[src/rtl/gmii_tx_frame_monitor.sv]
// Passive GMII transmit-stream checker: preamble/SFD, length, IPG and fifo cross-checks,
// one result pulse per frame plus saturating link statistics.
`timescale 1ns/1ps
module gmii_tx_frame_monitor #(
  parameter int PRE_LEN = 7,
  parameter int PKT_MIN = 64,
  parameter int PKT_MAX = 1600,
  parameter int IPG_MIN = 7,
  parameter int CNT_W   = 32
) (
  input  logic             gmii_tx_clk,
  input  logic             rst,
  input  logic [7:0]       gmii_data_in,
  input  logic             gmii_en_in,
  input  logic [15:0]      length_in,
  input  logic             crc_error_in,
  input  logic             stat_clear,
  output logic             frame_done,
  output logic [15:0]      frame_len,
  output logic [5:0]       frame_status,
  output logic [CNT_W-1:0] frame_cnt,
  output logic [CNT_W-1:0] byte_cnt,
  output logic [CNT_W-1:0] err_cnt,
  output logic [15:0]      min_ipg
);

  localparam logic [2:0] S_SYNC = 3'd0;
  localparam logic [2:0] S_IDLE = 3'd1;
  localparam logic [2:0] S_PRE  = 3'd2;
  localparam logic [2:0] S_BODY = 3'd3;
  localparam logic [2:0] S_SKIP = 3'd4;

  localparam logic [15:0] PRE_LEN_W = 16'(PRE_LEN);
  localparam logic [15:0] PKT_MIN_W = 16'(PKT_MIN);
  localparam logic [15:0] PKT_MAX_W = 16'(PKT_MAX);
  localparam logic [15:0] IPG_MIN_W = 16'(IPG_MIN);

  function automatic logic [15:0] sat_inc16(input logic [15:0] v);
    return (v == 16'hFFFF) ? v : v + 16'd1;
  endfunction

  function automatic logic [CNT_W-1:0] sat_add_cnt(input logic [CNT_W-1:0] a,
                                                  input logic [15:0] b);
    logic [CNT_W:0] s;
    s = {1'b0, a} + (CNT_W+1)'(b);
    return s[CNT_W] ? {CNT_W{1'b1}} : s[CNT_W-1:0];
  endfunction

  logic [2:0]  state;
  logic [15:0] pre_idx;
  logic [15:0] tot_cnt;
  logic [15:0] body_cnt;
  logic [15:0] ipg_cnt;
  logic [15:0] gap_cap;
  logic [15:0] len_cap;
  logic        crc_cap;
  logic        pre_err_r;
  logic        ipg_chk;
  logic        have_prev;

  logic        is_pre;
  logic        is_sfd;
  logic        frame_end;
  logic [15:0] end_len;
  logic        end_pre;
  logic        end_runt;
  logic        end_giant;
  logic        end_ipg;
  logic        end_lm;
  logic [5:0]  end_status;

  assign is_pre = (gmii_data_in == 8'h55);
  assign is_sfd = (gmii_data_in == 8'hD5);

  // A frame that never reached BODY (bad byte, or en dropped inside the preamble) reports no length.
  assign frame_end  = !gmii_en_in && (state == S_PRE || state == S_BODY || state == S_SKIP);
  assign end_len    = (state == S_BODY) ? body_cnt : 16'd0;
  assign end_pre    = pre_err_r || (state != S_BODY);
  assign end_runt   = !end_pre && (end_len < PKT_MIN_W);
  assign end_giant  = !end_pre && (end_len > PKT_MAX_W);
  assign end_ipg    = ipg_chk && (gap_cap < IPG_MIN_W);
  assign end_lm     = (tot_cnt != len_cap);
  assign end_status = {crc_cap, end_lm, end_ipg, end_giant, end_runt, end_pre};

  always_ff @(posedge gmii_tx_clk) begin
    if (rst) begin
      state        <= S_SYNC;
      pre_idx      <= '0;
      tot_cnt      <= '0;
      body_cnt     <= '0;
      ipg_cnt      <= '0;
      gap_cap      <= '0;
      len_cap      <= '0;
      crc_cap      <= 1'b0;
      pre_err_r    <= 1'b0;
      ipg_chk      <= 1'b0;
      have_prev    <= 1'b0;
      frame_done   <= 1'b0;
      frame_len    <= '0;
      frame_status <= '0;
      frame_cnt    <= '0;
      byte_cnt     <= '0;
      err_cnt      <= '0;
      min_ipg      <= 16'hFFFF;
    end else begin
      frame_done <= 1'b0;
      case (state)
        S_SYNC: begin
          if (!gmii_en_in) begin
            state   <= S_IDLE;
            ipg_cnt <= 16'd1;
          end
        end
        S_IDLE: begin
          if (gmii_en_in) begin
            // First en-high cycle: byte is preamble index 0; fifo sideband and gap are captured here.
            tot_cnt   <= 16'd1;
            body_cnt  <= '0;
            pre_idx   <= 16'd1;
            len_cap   <= length_in;
            crc_cap   <= crc_error_in;
            gap_cap   <= ipg_cnt;
            ipg_chk   <= have_prev;
            have_prev <= 1'b1;
            if (is_sfd) begin
              state     <= S_BODY;
              pre_err_r <= (PRE_LEN_W != 16'd0);
            end else if (is_pre) begin
              state     <= S_PRE;
              pre_err_r <= 1'b0;
            end else begin
              state     <= S_SKIP;
              pre_err_r <= 1'b1;
            end
          end else begin
            ipg_cnt <= sat_inc16(ipg_cnt);
          end
        end
        S_PRE: begin
          if (gmii_en_in) begin
            tot_cnt <= sat_inc16(tot_cnt);
            if (is_sfd) begin
              state     <= S_BODY;
              pre_err_r <= (pre_idx != PRE_LEN_W);
            end else if (is_pre) begin
              pre_idx <= sat_inc16(pre_idx);
            end else begin
              state     <= S_SKIP;
              pre_err_r <= 1'b1;
            end
          end
        end
        S_BODY: begin
          if (gmii_en_in) begin
            tot_cnt  <= sat_inc16(tot_cnt);
            body_cnt <= sat_inc16(body_cnt);
          end
        end
        S_SKIP: begin
          if (gmii_en_in) tot_cnt <= sat_inc16(tot_cnt);
        end
        default: state <= S_SYNC;
      endcase

      // The frame-ending en-low cycle is already the first cycle of the next gap.
      if (frame_end) begin
        state        <= S_IDLE;
        ipg_cnt      <= 16'd1;
        frame_done   <= 1'b1;
        frame_len    <= end_len;
        frame_status <= end_status;
      end

      if (stat_clear) begin
        frame_cnt <= '0;
        byte_cnt  <= '0;
        err_cnt   <= '0;
        min_ipg   <= 16'hFFFF;
      end else if (frame_end) begin
        frame_cnt <= sat_add_cnt(frame_cnt, 16'd1);
        byte_cnt  <= sat_add_cnt(byte_cnt, end_len);
        if (end_status != 6'd0) err_cnt <= sat_add_cnt(err_cnt, 16'd1);
        if (ipg_chk && (gap_cap < min_ipg)) min_ipg <= gap_cap;
      end
    end
  end

endmodule

[config.mk]
export PLATFORM = asap7
export DESIGN_NAME = gmii_tx_frame_monitor
export DESIGN_NICKNAME = d
export VERILOG_FILES = /design/src/rtl/gmii_tx_frame_monitor.sv
export SDC_FILE = /design/constraint.sdc
export NUM_CORES = 1
export LEC_CHECK = 0
export BUFFER_PORTS_ARGS = -buffer_cell BUFx2_ASAP7_75t_R
export CORE_MARGIN = 1
export CORE_UTILIZATION = 50
export CORNER = WC
export CTS_BUF_LIST = BUFx16f_ASAP7_75t_R
export DETAILED_ROUTE_END_ITERATION = 16
export PLACE_DENSITY = 0.73
export RECOVER_POWER = 25
export SYNTH_ARGS = -nofsm -noshare
export SYNTH_HDL_FRONTEND = slang
export SYNTH_SLANG_ARGS = --single-unit
[constraint.sdc]
# times in ps, capacitances in fF
create_clock -name gmii_tx_clk -period 1900 [get_ports gmii_tx_clk]
set_input_delay 380 -clock gmii_tx_clk [delete_from_list [all_inputs] [get_ports gmii_tx_clk]]
set_output_delay 380 -clock gmii_tx_clk [all_outputs]
set_load 2 [all_outputs]
==> results of run 1 <==
final cells by class:
cell class                 count  area, µm²  share of cell area
clock buffer                  17      5.453             0.02541
clock inverter                11     0.9769            0.004551
timing repair buffer         173      12.64             0.05890
sequential                   238      69.42              0.3234
multi-input combinational   1067      112.6              0.5245
tap                          148      4.316             0.02011
inverter                     211      9.258             0.04314
kinds of logic after synthesis:
family	after synthesis
compound gates	385
xor+xnor	75
fa+ha+maj	15
buf+inv	399
flops	238
simple gates	592
worst register-to-register path, stage delays in order, from the launching register on:
cell and delay (ps):
DFFHQNx1 255, INVx1 188, NAND2x1 110, AO21x1 114, BUFx2 138, AO21x1 108, NOR2x1 83, OR4x1 70
OA211x2 55
cells in the final DEF (no fill, tap or decap), types with 2 or more instances in the layout:
master	count
NAND2x1	97
AO211x2	3
OA211x2	91
INVx3	4
XOR2x2	26
AND3x2	7
AO21x1	78
BUFx16f	17
AND4x1	18
AOI211x1	3
AND5x1	16
NOR2x1	60
OR5x1	23
AOI221x1	2
INVx1	210
OA21x2	86
AO22x1	4
MAJx2	14
AO221x1	3
NOR3x1	3
XNOR2x2	49
BUFx3	2
AND3x1	85
OA31x2	10
OA22x2	3
OR4x1	86
AO32x1	11
AOI21x1	36
BUFx2	171
OR2x2	56
INVx2	7
OAI21x1	51
AND2x2	30
OR3x1	108
DFFHQNx1	237
per-layer routing:
metal | GRT usage | up-vias | wire (µm)
M7 | 0 | - | 0
M4 | 0.01913 | 94 | 374
M1 | - | 5810 | -
M2 | 0.2462 | 7987 | 1690
M5 | 0.01415 | 0 | 80
M6 | 0 | 0 | 0
M3 | 0.1934 | 811 | 2022
per-stage QoR:
step                      total power (W)  cells  cell area (µm²)
final                           0.0002411   1865            214.6
after global placement          0.0001512   1837            208.2
after floorplan                 0.0001502   1704            205.3
after detailed placement        0.0001514   1837            208.2
after CTS                       0.0002421   1865            214.7
after global routing            0.0002469   1865            214.6
where the power goes:
group	internal (W)	switching (W)	leakage [nW]
Clock	0.0000500	0.0000434	132
Sequential	0.000121	0.00000261	618
Combinational	0.00000903	0.0000123	2200
worst paths after layout:
kind / cells after the start / end / slack [ps] / startpoint
setup / recovery: 8 / byte_cnt[21] / 769 / state[1]
hold / removal: 1 / have_prev / 84 / have_prev
setup reg to reg: 8 / byte_cnt[21] / 769 / state[1]
hold reg to reg: 1 / have_prev / 84 / have_prev
==> reports/results.ini, run 1 <==
[finish]
fin_util = 0.5319
nets = 1737
diodes = 0
top_regs = byte_cnt x32, err_cnt x32, frame_cnt x32
drive_gt1_frac = 0.3401
num-fill-cells = 2101
area_delta_synth_final_pct = 4.537

[flow_run]
cap_violations = 0

[timing]
rsz0062_at_grt = no
hold_viol_final = 0
min_period_ps = 1131
setup_viol = 0
fin_worst_skew_ps = 9.302
slew_violations = 38
holdWs_ps = 83.94
setup_slack_ps = 769.0
max_freq_mhz = 884.2
setup_tns_ps = 0
maxSlewHeadroom = -0.3245
period_share = 0.5953
tightest_slew_ps = 423.9

[floorplanning]
rows = 74
start_util = 0.5088
die_h_um = 22.26
pin_count = 164
core_area_um2 = 403.5
die_w_um = 22.26
die-area_um2 = 495.7

[logic_synthesis]
synth_compound_area_frac = 0.2122
synth_top_area_cell = DFFHQNx1
synth.distinct_cells = 43
synth.area.top_cells = DFFHQNx1, BUFx2, OA211x2, OR3x1, INVx1
avgSynthCellArea_um2 = 0.1205
synth_comb_area_leader = simple AND/OR/NAND/NOR gates
yosysTopAreaCellShare = 0.3380
yosys.area_share.simple = 0.2676
ys_seq_area_frac = 0.3380
yosysMostFrequentCell = DFFHQNx1
synthTopCellsByCount = DFFHQNx1, INVx1, BUFx2
synth.ff_latch_count = 238
syn_inst = 1704
synth_nets = 1734
async_flop_share = 0
synthFlopType = DFFHQNx1
yosys.area_share.xor_xnor = 0.05859
netlist_area_um2 = 205.3
yosysWarningCount = 1
synth_adder_area_share = 0.009942

[power_and_ir_drop]
p_leak_nw = 2950
irDropWorstVdd_uv = 616.3
p_per_area_mw_per_mm2 = 1123

[worst_setup_path]
path_buf_inv = 2
critPathMaxStageDelay_ps = 255
worst_path_most_repeated_cell = AO21x1
crit_chain = INVx1 -> NAND2x1 -> AO21x1 -> BUFx2 -> AO21x1 -> NOR2x1 -> OR4x1 -> OA211x2
critPathKind = flip-flop to flip-flop
cp.arrival_ps = 1215
critPathLaunchType = flip-flop
cp.required_ps = 1984
cp-end-kind = flip-flop
cp_slowest_cell = DFFHQNx1
crit_family = buffers and inverters
worst-path-max-fanout = 37

[drt]
vias = 14700
ant_nets = 0
wl_per_cell_um = 2.235
detail_route.vias_per_cell = 7.883
drcViolationCount = 0
drtIter0Drc = 423
drt_wl_total_mm = 4.168
firstDrtPassIters = 5

[clock_network]
cts_tree = built
hold_buffers = 0
clk_latency_ps = 98
cts_buffer_depth = 3
clockRootBuffer = BUFx16f
postCtsSetupBuffers = 0
h-tree-depth = 1
cts_resized = 0
numCtsBuffers = 16
clk_pin_slew_ps = 22
cts_sinks = 238

[worst_hold_path]
hold_class = flip-flop to flip-flop

[run_status]
violations = max-slew violations
status = complete, but fails checks

[global_route]
grt_pass1_vias = 13160
gr-usage-all-layers = 0.09747
grt_max_degree = 60
grt_pass1_wl_mm = 6.564
gr-total-overflow = 0

[place]
dpl_worst_slack_ps = 925.8
io_buffers = 163
dpl.hpwl_mm = 3.089
gp_congestion = 0.5827

Note: power is estimated with default switching activity, not from simulation.
==> run 2, diff against run 1 <==
Settings changed: PLACE_DENSITY 0.73 to 0.76.
Clock period 1900 ps to 1040 ps, I/O delays scaled along.
==> run 2 against run 1 <==
The flow still finishes with violations (max-slew violations). Final area grew 0.12%. Register-to-register slack got worse by 590 ps. Routed wire length is 0.67% higher. First-iteration DRC count grew 4.7%. Sequential power increased by 82%. Clock power is 82% higher. Count of clock-buffer cells in the layout stayed put. Non-clock buffer count grew 3. Hold slack improved by 2.3 ps. Worst setup slack worse by 590 ps. Combinational power is 78% higher. Critical endpoint unchanged. Largest cell class unchanged.
==> reports/results.ini, run 2 (synthesis gave the netlist of run 1 again) <==
[finish]
final_area_um2 = 214.9
area_delta_synth_final_pct = 4.665
fin_util = 0.5326
top_regs = byte_cnt x32, err_cnt x32, frame_cnt x32
final_common_cell = DFFHQNx1
diodes = 0
nets = 1740
drive_gt1_frac = 0.3419
num-fill-cells = 2073
stdcell_count = 1868
final_cell_mix = DFFHQNx1, INVx1, BUFx2
multi_input_area_um2 = 112.6
layout.area.seq_um2 = 69.42

[run_status]
status = complete, but fails checks
violations = max-slew violations

[floorplanning]
core_area_um2 = 403.5
die-area_um2 = 495.7
pin_count = 164
start_util = 0.5088
rows = 74
die_h_um = 22.26
die_w_um = 22.26

[clock_network]
hold_buffers = 0
clk_latency_ps = 98
numCtsBuffers = 16
cts_tree = built
clk_pin_slew_ps = 22
cts_buffer_depth = 3
cts_sinks = 238
h-tree-depth = 1
clockRootBuffer = BUFx16f
postCtsSetupBuffers = 0
cts_resized = 0

[global_route]
grt_pass1_wl_mm = 6.602
grt_pass1_vias = 13210
grt_max_degree = 71
gr-usage-all-layers = 0.09765
gr-total-overflow = 0

[power_and_ir_drop]
p_per_area_mw_per_mm2 = 2037
p_leak_nw = 2953
irDropWorstVdd_uv = 1039

[place]
post-place-cells = 1840
dpl.hpwl_mm = 3.102
placed_area_um2 = 208.5
gp_congestion = 0.6066
io_buffers = 163

[drt]
firstDrtPassIters = 4
wl_per_cell_um = 2.246
vias = 14870
detail_route.vias_per_cell = 7.960
drcViolationCount = 0
ant_nets = 0
drtIter0Drc = 443
drt_wl_total_mm = 4.196

[timing]
min_period_ps = 859.7
period_share = 0.8267
setup_tns_ps = 0
hold_viol_final = 0
rsz0062_at_grt = no
max_freq_mhz = 1163
maxSlewHeadroom = -0.1210
setup_viol = 0
fin_worst_skew_ps = 9.242
tightest_slew_ps = 358.7
slew_violations = 38

[worst_setup_path]
critPathMaxStageDelay_ps = 118
crit_family = simple AND/OR/NAND/NOR gates
path_buf_inv = 1
cp.arrival_ps = 945
critPathKind = flip-flop to flip-flop
worst-path-max-fanout = 36
cp_slowest_cell = OR3x1
ff2ff_path_depth = 11
cp-end-kind = flip-flop
r2r_setup_slack_ps = 180
critPathLaunchType = flip-flop
cp.required_ps = 1125
crit_chain = INVx2 -> OR3x1 -> NOR2x1 -> FAx1 -> OA211x2 -> OR4x1 -> AO211x2 -> AO21x1 -> NOR2x1 -> OR4x1 -> OA211x2
path_depth = 11

[flow_run]
cap_violations = 0

[worst_hold_path]
hold_depth = 1
hold_class = flip-flop to flip-flop

run 2: cell types whose count changed in the layout (fill, tap and decap cells not counted):
| cell | before | now |
|---|---|---|
| INVx2 | 7 | 9 |
| CKINVDCx10 | 1 | 0 |
| CKINVDCx9p33 | 0 | 1 |
| AO21x1 | 78 | 77 |
| AO21x2 | 0 | 1 |
| INVx3 | 4 | 2 |
| BUFx2 | 171 | 174 |
run 2: layout make-up:
cell class,count,area share
Inverter,211,0.04308
Sequential cell,238,0.3230
Clock inverter,11,0.004681
Multi-Input combinational cell,1067,0.5239
Timing Repair Buffer,176,0.05984
Tap cell,148,0.02008
Clock buffer,17,0.02537
run 2: path summary, 6_finish.rpt:
kind         startpoint           end
min           have_prev     have_prev
max reg2reg    state[2]  byte_cnt[21]
max            state[2]  byte_cnt[21]
min reg2reg   have_prev     have_prev
run 2: through the flow:
step / worst slack [ps] / power (W) / hold WS (ps)
finish: 180.3 / 0.0004378 / 86.20
CTS: 188.3 / 0.0004394 / 86.33
floorplan: 212.9 / 0.0002721 / 78.84
global placement: 213.2 / 0.0002738 / 83.02
detailed placement: 199.1 / 0.0002742 / 86.02
global route: 154.2 / 0.0004480 / 88.37
run 2: power breakdown:
| group | switching, W | internal, W |
|---|---|---|
| registers | 0.00000414 | 0.000221 |
| clock network | 0.0000791 | 0.0000910 |
| logic | 0.0000232 | 0.0000166 |
run 2: layer usage:
metal / global-route usage / share of wire / wire (µm) / vias to the layer above
M3: 0.1937 / 0.48 / 2008 / 926
M5: 0.01632 / 0.023 / 96 / 0
M1: - / - / - / 5815
M4: 0.02510 / 0.10 / 424 / 102
M6: 0 / 0 / 0 / 0
M2: 0.2393 / 0.40 / 1667 / 8026
M7: 0 / 0 / 0 / -
==> run 3, diff against run 2 <==
Clock period 1040 ps to 753 ps, I/O delays scaled along.
==> run 3 against run 2 <==
The run now ends clean. Critical path depth stayed put. Hold slack worse by 1.9 ps. Sequential share of layout area is 0.31 points lower. Clock power up 41%. Count of clock-buffer cells in the layout grew 1. Utilization is 0.52 points higher. First-iteration DRC count shrank 5.0%. Die area stayed put. Combinational power is 40% higher. Largest cell class unchanged.
==> reports/results.ini, run 3 (synthesis gave the netlist of run 1 again) <==
[run_status]
status = completed

[place]
io_buffers = 163
placed_area_um2 = 210.5
gp_congestion = 0.5952
dpl.hpwl_mm = 3.133
dpl_worst_slack_ps = 33.77

[global_route]
gr-total-overflow = 0
grt_max_degree = 71
grt_pass1_vias = 13460
gr-usage-all-layers = 0.09776
grt_pass1_wl_mm = 6.641

[power_and_ir_drop]
power_frac_seq = 0.510
clkPwrFrac = 0.394
p_sw_frac = 0.2396
p_int_w = 0.0004608
comb_power_share = 0.097
p_leak_nw = 3003
finalPower_w = 0.0006099
switchingPower_w = 0.0001461
p_per_area_mw_per_mm2 = 2810
irDropWorstVdd_uv = 2315

[finish]
top_regs = byte_cnt x32, err_cnt x32, frame_cnt x32
num-fill-cells = 2067
nets = 1763
final_cell_mix = DFFHQNx1, INVx1, BUFx2
final_common_cell = DFFHQNx1
multi_input_area_um2 = 112.6
drive_gt1_frac = 0.3502
layout.area.seq_um2 = 69.43
final_area_um2 = 217.0
diodes = 0
area_delta_synth_final_pct = 5.695

[clock_network]
cts_buffer_depth = 3
numCtsBuffers = 16
hold_buffers = 0
clk_pin_slew_ps = 22
clockRootBuffer = BUFx16f
cts_sinks = 238
h-tree-depth = 1
postCtsSetupBuffers = 0
clk_latency_ps = 98
cts_tree = built
cts_resized = 0

[drt]
drtIter0Drc = 421
wl_per_cell_um = 2.221
vias = 14990
detail_route.vias_per_cell = 7.933
drcViolationCount = 0
firstDrtPassIters = 3
ant_nets = 0
drt_wl_total_mm = 4.197

[timing]
min_period_ps = 728.0
rsz0062_at_grt = no
setup_slack_ps = 24.98
setup_tns_ps = 0
maxSlewHeadroom = 0.1940
fin_worst_skew_ps = 10.71
setup_viol = 0
tightest_slew_ps = 257.9
slew_violations = 0
hold_viol_final = 0
max_freq_mhz = 1374
period_share = 0.9668

[worst_setup_path]
r2r_start = state[1]
cp.required_ps = 825
critPathKind = flip-flop to flip-flop
critPathLaunchType = flip-flop
crit_chain = INVx2 -> AND3x1 -> AND3x1 -> FAx1 -> OA211x2 -> OR4x1 -> AO211x2 -> AO21x1 -> NOR2x1 -> BUFx2 -> OA21x2
startpoint = state[1]
critPathMaxStageDelay_ps = 123
r2r_setup_slack_ps = 25
cp-end-kind = flip-flop
worst_path_most_repeated_cell = AND3x1
cp_slowest_cell = DFFHQNx2
worst-path-max-fanout = 9
cp.arrival_ps = 800

[floorplanning]
start_util = 0.5088
die_h_um = 22.26
die_w_um = 22.26
die-area_um2 = 495.7
core_area_um2 = 403.5
rows = 74
pin_count = 164

[worst_hold_path]
hold_start = have_prev
hold_class = flip-flop to flip-flop

[flow_run]
cap_violations = 0

## run 3: changes by cell type in the layout (fill, tap and decap cells not counted), sizes merged
cell / before / now
BUF: 193 / 217
INV: 221 / 219
## run 3: final timing paths
| path | cells past startpoint | to |
|---|---|---|
| worst max-delay path | 11 | byte_cnt[0] |
| worst min-delay path | 1 | have_prev |
| worst max register to register | 11 | byte_cnt[0] |
| worst min register to register | 1 | have_prev |
## run 3: power by group through the flow
stage	Clock (W)	Combinational [W]	Sequential, W
final	0.000240	0.0000589	0.000311
after global routing	0.000251	0.0000619	0.000311
after CTS	0.000242	0.0000590	0.000311
after detailed placement	0	0.0000588	0.000321
after global placement	0	0.0000584	0.000321
after floorplan	0	0.0000552	0.000320
## run 3: per-stage QoR
stage                     hold WS (ps)  utilization  instances
after floorplan                  78.84            -       1704
after global placement           83.46       0.5216       1863
after detailed placement         83.95       0.5216       1863
after CTS                        84.12       0.5379       1890
after global routing             89.37       0.5378       1890
final                            84.28       0.5378       1890
## run 3: routing by layer
layer | GRT usage | wire [µm] | vias to the layer above | share of wire
M1 | - | - | 5860 | -
M2 | 0.2399 | 1678 | 8194 | 0.40
M3 | 0.1972 | 2039 | 845 | 0.49
M4 | 0.02161 | 387 | 94 | 0.092
M5 | 0.01520 | 92 | 0 | 0.022
M6 | 0 | 0 | 0 | 0
M7 | 0 | 0 | - | 0
## run 3: area by class of cell
| type | count | area share |
|---|---|---|
| Clock buffer | 18 | 0.02661 |
| Clock inverter | 9 | 0.003762 |
| Inverter | 211 | 0.04266 |
| Multi-Input combinational cell | 1067 | 0.5188 |
| Sequential cell | 238 | 0.3199 |
| Tap cell | 148 | 0.01989 |
| Timing Repair Buffer | 199 | 0.06833 |
## run 3: critical path, delay by kind of cell (launching register included)
family          cells  cell delay, ps
compound gates      4             204
fa+ha+maj           1              37
flops               1             123
simple gates        4             234
buf+inv             2             103
